`config.mk`:
```
export PLATFORM = ihp-sg13g2
export DESIGN_NAME = payload_forwarder_flat
export DESIGN_NICKNAME = d
export VERILOG_FILES = /design/src/rtl/udp_pkg.sv /design/src/rtl/payload_forwarder_if.sv /design/src/rtl/fwd_fifo.sv /design/src/rtl/payload_forwarder.sv /design/src/flat_wrapper.sv
export SDC_FILE = /design/constraint.sdc
export NUM_CORES = 1
export LEC_CHECK = 0
export ABC_AREA = 1
export BUFFER_PORTS_ARGS = -buffer_cell sg13g2_buf_2
export CAP_MARGIN = 20
export CORE_MARGIN = 22
export CORE_UTILIZATION = 61
export DETAILED_ROUTE_END_ITERATION = 7
export GPL_ROUTABILITY_DRIVEN = 1
export GPL_TIMING_DRIVEN = 0
export PLACE_DENSITY = 0.84
export SLEW_MARGIN = 20
export SYNTH_ARGS = -nofsm -noshare
export SYNTH_HDL_FRONTEND = slang
export SYNTH_HIERARCHICAL = 1
export SYNTH_SLANG_ARGS = --single-unit
```
`constraint.sdc`:
```
create_clock -name clk -period 4.2 [get_ports clk]
set_input_delay 0.42 -clock clk [delete_from_list [all_inputs] [get_ports clk]]
set_output_delay 0.42 -clock clk [all_outputs]
set_load 0.05 [all_outputs]
```
`src/rtl/udp_pkg.sv`:
```
// Shared types for the payload forwarder: the FIFO entry layout and the
// terminator entry written when an overflowed packet is cut short.
package udp_pkg;

  typedef struct packed {
    logic       err;
    logic       last;
    logic [7:0] data;
  } fwd_entry_t;

  localparam fwd_entry_t FWD_TERM_ENTRY = '{err: 1'b1, last: 1'b1, data: 8'h00};

endpackage

```
`src/rtl/payload_forwarder_if.sv`:
```
// Byte-stream bundle around payload_forwarder: upstream qualified bytes in,
// valid/ready stream out, plus occupancy and statistics.
interface payload_forwarder_if #(
  parameter int DEPTH = 16,
  parameter int CNT_W = 16
);
  localparam int LW = $clog2(DEPTH) + 1;

  logic [7:0]       data_in;
  logic             data_valid_in;
  logic             packet_last;
  logic             fwd_enable;
  logic             drop_enable;

  logic [7:0]       m_data;
  logic             m_valid;
  logic             m_last;
  logic             m_error;
  logic             m_ready;

  logic [LW-1:0]    fifo_level;
  logic [CNT_W-1:0] fwd_pkt_count;
  logic [CNT_W-1:0] drop_pkt_count;
  logic [CNT_W-1:0] ovf_pkt_count;

  modport master (
    output data_in, data_valid_in, packet_last, fwd_enable, drop_enable, m_ready,
    input  m_data, m_valid, m_last, m_error,
    input  fifo_level, fwd_pkt_count, drop_pkt_count, ovf_pkt_count
  );

  modport slave (
    input  data_in, data_valid_in, packet_last, fwd_enable, drop_enable, m_ready,
    output m_data, m_valid, m_last, m_error,
    output fifo_level, fwd_pkt_count, drop_pkt_count, ovf_pkt_count
  );

endinterface

```
`src/rtl/fwd_fifo.sv`:
```
// First-word-fall-through FIFO of fwd_entry_t. Occupancy carries the extra
// bit that separates full from empty; pointers wrap naturally.
module fwd_fifo
  import udp_pkg::*;
#(
  parameter int DEPTH = 16
) (
  input  logic                   clk,
  input  logic                   rst,
  input  logic                   wr_en,
  input  fwd_entry_t             wr_entry,
  output logic                   full,
  input  logic                   rd_en,
  output fwd_entry_t             rd_entry,
  output logic                   empty,
  output logic [$clog2(DEPTH):0] level
);
  localparam int AW = $clog2(DEPTH);
  localparam int LW = AW + 1;

  fwd_entry_t     r_mem [DEPTH];
  logic [AW-1:0]  r_wr_ptr;
  logic [AW-1:0]  r_rd_ptr;
  logic [LW-1:0]  r_level;
  logic           w_push;
  logic           w_pop;

  assign full   = (r_level == LW'(DEPTH));
  assign empty  = (r_level == '0);
  assign w_push = wr_en && !full;
  assign w_pop  = rd_en && !empty;
  assign level  = r_level;

  // Head is forced to zero when empty so the stale array never leaks out.
  assign rd_entry = empty ? fwd_entry_t'('0) : r_mem[r_rd_ptr];

  // NOTE: storage is deliberately not reset; validity is tracked by r_level,
  // so a reset only needs to clear pointers and occupancy.
  always_ff @(posedge clk) begin
    if (w_push) begin
      r_mem[r_wr_ptr] <= wr_entry;
    end
  end

  // NOTE: sequential state uses non-blocking assignments so every register
  // sees the pre-edge values of the others.
  always_ff @(posedge clk) begin
    if (rst) begin
      r_wr_ptr <= '0;
      r_rd_ptr <= '0;
      r_level  <= '0;
    end else begin
      if (w_push) r_wr_ptr <= r_wr_ptr + AW'(1);
      if (w_pop)  r_rd_ptr <= r_rd_ptr + AW'(1);
      case ({w_push, w_pop})
        2'b10:   r_level <= r_level + LW'(1);
        2'b01:   r_level <= r_level - LW'(1);
        default: r_level <= r_level;
      endcase
    end
  end

endmodule

```
`src/rtl/payload_forwarder.sv`:
```
// Forwards qualified payload bytes into an elastic FIFO, terminating packets
// that overflow with an error entry. Statistics enabled by PAYLOAD_FWD_STATS_EN.
module payload_forwarder
  import udp_pkg::*;
#(
  parameter int DEPTH = 16,
  parameter int CNT_W = 16
) (
  input  logic                clk,
  input  logic                rst,
  payload_forwarder_if.slave  bus
);
  localparam int LW = $clog2(DEPTH) + 1;

  logic          w_full;
  logic          w_empty;
  logic          w_accept;
  logic          w_term_wr;
  logic          w_ovf;
  logic          w_wr_en;
  logic          w_rd_en;
  fwd_entry_t    w_wr_entry;
  fwd_entry_t    w_rd_entry;
  logic [LW-1:0] w_level;

  logic          r_term_pending;
  logic          r_discard;

  assign w_accept  = bus.data_valid_in && bus.fwd_enable && !r_discard;
  assign w_term_wr = r_term_pending && !w_full;
  // A byte colliding with the terminator write is lost just like a full FIFO.
  assign w_ovf     = w_accept && (w_full || w_term_wr);
  assign w_wr_en   = w_term_wr || (w_accept && !w_full);
  assign w_wr_entry = w_term_wr ? FWD_TERM_ENTRY
                                : fwd_entry_t'({1'b0, bus.packet_last, bus.data_in});
  assign w_rd_en   = !w_empty && bus.m_ready;

  fwd_fifo #(
    .DEPTH (DEPTH)
  ) u_fifo (
    .clk      (clk),
    .rst      (rst),
    .wr_en    (w_wr_en),
    .wr_entry (w_wr_entry),
    .full     (w_full),
    .rd_en    (w_rd_en),
    .rd_entry (w_rd_entry),
    .empty    (w_empty),
    .level    (w_level)
  );

  always_ff @(posedge clk) begin
    if (rst) begin
      r_term_pending <= 1'b0;
      r_discard      <= 1'b0;
    end else begin
      if (w_ovf)          r_term_pending <= 1'b1;
      else if (w_term_wr) r_term_pending <= 1'b0;

      if (w_ovf && !bus.packet_last)
        r_discard <= 1'b1;
      else if (r_discard && bus.data_valid_in && bus.packet_last)
        r_discard <= 1'b0;
    end
  end

  assign bus.m_valid    = !w_empty;
  assign bus.m_data     = w_rd_entry.data;
  assign bus.m_last     = w_rd_entry.last;
  assign bus.m_error    = w_rd_entry.err;
  assign bus.fifo_level = w_level;

`ifdef PAYLOAD_FWD_STATS_EN
  logic [CNT_W-1:0] r_fwd_cnt;
  logic [CNT_W-1:0] r_drop_cnt;
  logic [CNT_W-1:0] r_ovf_cnt;
  logic             w_pop_good;
  logic             w_pop_bad;
  logic             w_drop_pkt;

  assign w_pop_good = w_rd_en && w_rd_entry.last && !w_rd_entry.err;
  assign w_pop_bad  = w_rd_en && w_rd_entry.last &&  w_rd_entry.err;
  assign w_drop_pkt = bus.data_valid_in && bus.drop_enable && bus.packet_last;

  // Counters saturate at all-ones rather than wrapping.
  always_ff @(posedge clk) begin
    if (rst) begin
      r_fwd_cnt  <= '0;
      r_drop_cnt <= '0;
      r_ovf_cnt  <= '0;
    end else begin
      if (w_pop_good && (r_fwd_cnt  != '1)) r_fwd_cnt  <= r_fwd_cnt  + CNT_W'(1);
      if (w_pop_bad  && (r_ovf_cnt  != '1)) r_ovf_cnt  <= r_ovf_cnt  + CNT_W'(1);
      if (w_drop_pkt && (r_drop_cnt != '1)) r_drop_cnt <= r_drop_cnt + CNT_W'(1);
    end
  end

  assign bus.fwd_pkt_count  = r_fwd_cnt;
  assign bus.drop_pkt_count = r_drop_cnt;
  assign bus.ovf_pkt_count  = r_ovf_cnt;
`else
  assign bus.fwd_pkt_count  = '0;
  assign bus.drop_pkt_count = '0;
  assign bus.ovf_pkt_count  = '0;
`endif

endmodule

```
`src/flat_wrapper.sv`:
```
// flat-port wrapper written by rule: the top's interface ports become plain ports
module payload_forwarder_flat import udp_pkg::*;
#(
  parameter int DEPTH = 16,
  parameter int CNT_W = 16
)
  (clk, rst, bus_data_in, bus_data_valid_in, bus_packet_last, bus_fwd_enable, bus_drop_enable, bus_m_ready, bus_m_data, bus_m_valid, bus_m_last, bus_m_error, bus_fifo_level, bus_fwd_pkt_count, bus_drop_pkt_count, bus_ovf_pkt_count);
  payload_forwarder_if #(.DEPTH(DEPTH), .CNT_W(CNT_W)) bus_i ();
  input  logic clk;
  input  logic rst;
  input wire logic [$bits(bus_i.data_in)-1:0] bus_data_in;
  input wire logic [$bits(bus_i.data_valid_in)-1:0] bus_data_valid_in;
  input wire logic [$bits(bus_i.packet_last)-1:0] bus_packet_last;
  input wire logic [$bits(bus_i.fwd_enable)-1:0] bus_fwd_enable;
  input wire logic [$bits(bus_i.drop_enable)-1:0] bus_drop_enable;
  input wire logic [$bits(bus_i.m_ready)-1:0] bus_m_ready;
  output wire logic [$bits(bus_i.m_data)-1:0] bus_m_data;
  output wire logic [$bits(bus_i.m_valid)-1:0] bus_m_valid;
  output wire logic [$bits(bus_i.m_last)-1:0] bus_m_last;
  output wire logic [$bits(bus_i.m_error)-1:0] bus_m_error;
  output wire logic [$bits(bus_i.fifo_level)-1:0] bus_fifo_level;
  output wire logic [$bits(bus_i.fwd_pkt_count)-1:0] bus_fwd_pkt_count;
  output wire logic [$bits(bus_i.drop_pkt_count)-1:0] bus_drop_pkt_count;
  output wire logic [$bits(bus_i.ovf_pkt_count)-1:0] bus_ovf_pkt_count;
  assign bus_i.data_in = bus_data_in;
  assign bus_i.data_valid_in = bus_data_valid_in;
  assign bus_i.packet_last = bus_packet_last;
  assign bus_i.fwd_enable = bus_fwd_enable;
  assign bus_i.drop_enable = bus_drop_enable;
  assign bus_i.m_ready = bus_m_ready;
  assign bus_m_data = bus_i.m_data;
  assign bus_m_valid = bus_i.m_valid;
  assign bus_m_last = bus_i.m_last;
  assign bus_m_error = bus_i.m_error;
  assign bus_fifo_level = bus_i.fifo_level;
  assign bus_fwd_pkt_count = bus_i.fwd_pkt_count;
  assign bus_drop_pkt_count = bus_i.drop_pkt_count;
  assign bus_ovf_pkt_count = bus_i.ovf_pkt_count;
  payload_forwarder #(.DEPTH(DEPTH), .CNT_W(CNT_W)) u_core (.clk(clk), .rst(rst), .bus(bus_i));
endmodule
```
==> flow_summary.ini <==
[clock_network]
clkTransAtPathRegs_ns = 0.03
cts_hold_buf = 0
htree_levels = 5
cts-resized-gates = 0
clock_latency_ns = 0.37
cts.sinks = 179
root_buffer = buf_8
cts_tree = built
cts_made_buffers = 49
clock_path_buffers = 3
cts_setup_buffers = 0

[global_routing]
grt_pass1_vias = 8298
grt.total_usage = 0.131
overflow = 0
antenna_found_initial = 0
grt_start_max_net_pins = 17
grt_pass1_wl_mm = 61.0

[pwr]
p_sw_frac = 0.259
power.internal_mw = 3.97
clockPowerShare = 0.316
p_seq_frac = 0.479
power.density_nw_per_um2 = 267
combPwrFrac = 0.205
power.leakage_nw = 477
power.switching_mw = 1.39
ir_drop_mv = 11.0

[sta]
fin_crit_sh = 0.705
setup_viol = 0
finalCriticalPeriod_ns = 2.96
rsz0062_at_grt = false
fin_skew_ns = 0.00619
tightestPinTransition_ns = 0.383
slew_violations = 0
slew_headroom = 0.847
hold_viol = 0
whs_ns = 0.178
drv_fanout = 1
fin_setup_tns_ns = 0
fmaxAchievable_mhz = 338

[drt]
ant_nets = 0
wl_metal3_mm = 18.1
routed_wl_mm = 41.8
vias_per_cell = 6.03
wl_per_cell_um = 28.8
firstDrtPassIters = 5
drc = 0
wl_metal4_mm = 5.09
initialDrtViolationCount = 729
vias = 8739
wl_metal2_mm = 18.4

[job]
drv_cap = 0

[floorplanning]
die_h_um = 206
start_util = 0.625
ioPinCount = 79
row_count = 42
core_area_um2 = 25800
dieArea_um2 = 42600
nWellTaps = 0
die_w_um = 206

[layout]
final_common_cell = o21ai_1
fin_cells = 1450
diodes = 0
syn_to_final_growth_pct = 24.9
layout_common_cells = o21ai_1 (241), nand2_1 (182), dfrbpq_1 (179), tiehi (179), buf_1 (174)
layout.nets = 1454
drive_above_1_share = 0.0931
fillCellCount = 1088

[place]
dpl.cell_count = 1388
globalplace.congestion = 0.523
dp_hpwl_mm = 32.4
portBuffers = 29

[synthesis]
yosysTopAreaCell = dfrbpq_1
ys_seq_area_frac = 0.545
syn_inst = 1059
yosys_warnings = 5
synth_area_leaders = dfrbpq_1 (54%), o21ai_1 (14%), nand2_1 (8.2%), a21oi_1 (5.6%), buf_1 (4.4%)
synth_top_area_share = 0.545
synth_cell_types = 27
syn_area_per_cell_um2 = 15.2
synth_area_um2 = 16100
synth_seq_cells = 179

[critical_path]
crit_required_ns = 3.78
start_kind = flop
worst_setup_path_end_kind = output pin
cp.arrival_ns = 2.54
crit_type = flop to output pin
crit_fanout = 8

[status]
status = finished, violations left
violations = fanout limit

[min_path]
hp-class = input port to flop
[Yosys cell counts (all sizes together)]
master / n
o21ai: 241
nand2: 191
dfrbpq: 179
buf: 125
a21oi: 102
inv: 88
nand3: 30
a21o: 29
nor2: 29
nor2b: 17
nor3: 11
and2: 7
a221oi: 3
nand2b: 2
tiehi: 2
or2: 1
tielo: 1
xnor2: 1
[registers in the layout, indices dropped and copies added (netlist names), named ones only]
signal and flops:
u_core/u_fifo/r_rd_ptr 4, u_core/u_fifo/r_wr_ptr 4, u_core/r_discard 1, u_core/u_fifo/level 5, u_core/r_term_pending 1, u_core/u_fifo/r_mem 160
[final timing paths]
check                                    startpoint                                    to  slack (ns)  depth (start not counted)
min reg2reg  u_core/u_fifo/r_rd_ptr[3]$_SDFFE_PP0P_                                  flop        0.28                          1
min                                             rst    u_core/r_term_pending$_SDFFE_PP0P_        0.18                          2
max                                            flop                            bus_m_last        1.24                         11
max reg2reg     u_core/u_fifo/level[0]$_SDFFE_PP0P_  u_core/u_fifo/r_mem[14][7]$_DFFE_PP_        2.01                         14
[worst max-delay path: stages (launching register included)]
cell	delay [ns]
dfrbpq_1	0.16
buf_1	0.17
inv_1	0.14
buf_2	0.13
buf_1	0.21
buf_2	0.18
buf_1	0.28
a21oi_1	0.09
o21ai_1	0.06
nand3_1	0.17
a221oi_1	0.35
buf_2	0.24
[power by group through the flow]
stage                     clock [mW]  sequential [mW]  combinational [mW]
after detailed placement           0             2.58                1.06
after global placement             0             2.58                1.00
after global routing            1.77             2.58                1.19
after floorplan                    0             2.59               0.720
final                           1.70             2.57                1.10
after CTS                       1.70             2.56                1.08
[through the flow]
stage	utilization	setup slack [ns]	power, mW	area, um2
floorplan	-	2.50	3.31	17700
global placement	0.699	2.14	3.58	18000
detailed placement	0.720	1.70	3.64	18500
CTS	0.781	1.28	5.34	20100
global route	0.781	1.15	5.53	20100
finish	0.781	1.24	5.36	20100
[layer usage]
| layer | vias up | track usage | share of wire |
|---|---|---|---|
| Metal1 | 4142 | - | - |
| Metal2 | 4001 | 0.313 | 0.44 |
| Metal3 | 568 | 0.201 | 0.43 |
| Metal4 | 28 | 0.0236 | 0.12 |
| Metal5 | - | 0 | 0.0045 |
[kinds of logic (layout without fill, tap and decap cells)]
| kind of cell | count (synthesis) | after routing | synth area share |
|---|---|---|---|
| compound gates | 375 | 375 | 0.219 |
| simple gates | 288 | 288 | 0.143 |
| buf+inv | 213 | 380 | 0.0912 |
| flops | 179 | 179 | 0.545 |
| other cells | 3 | 227 | 0.00135 |
| xor+xnor | 1 | 1 | 0.000901 |
[layout make-up]
type	count	area [um2]	area share
Buffer	125	976	0.0485
Sequential cell	179	8770	0.436
Inverter	88	492	0.0244
Tie cell	227	1650	0.0819
Clock buffer	49	1500	0.0748
Timing Repair Buffer	105	815	0.0405
Clock inverter	13	70.8	0.00352
Multi-Input combinational cell	664	5840	0.290
Note: power is estimated with default switching activity, not from simulation.
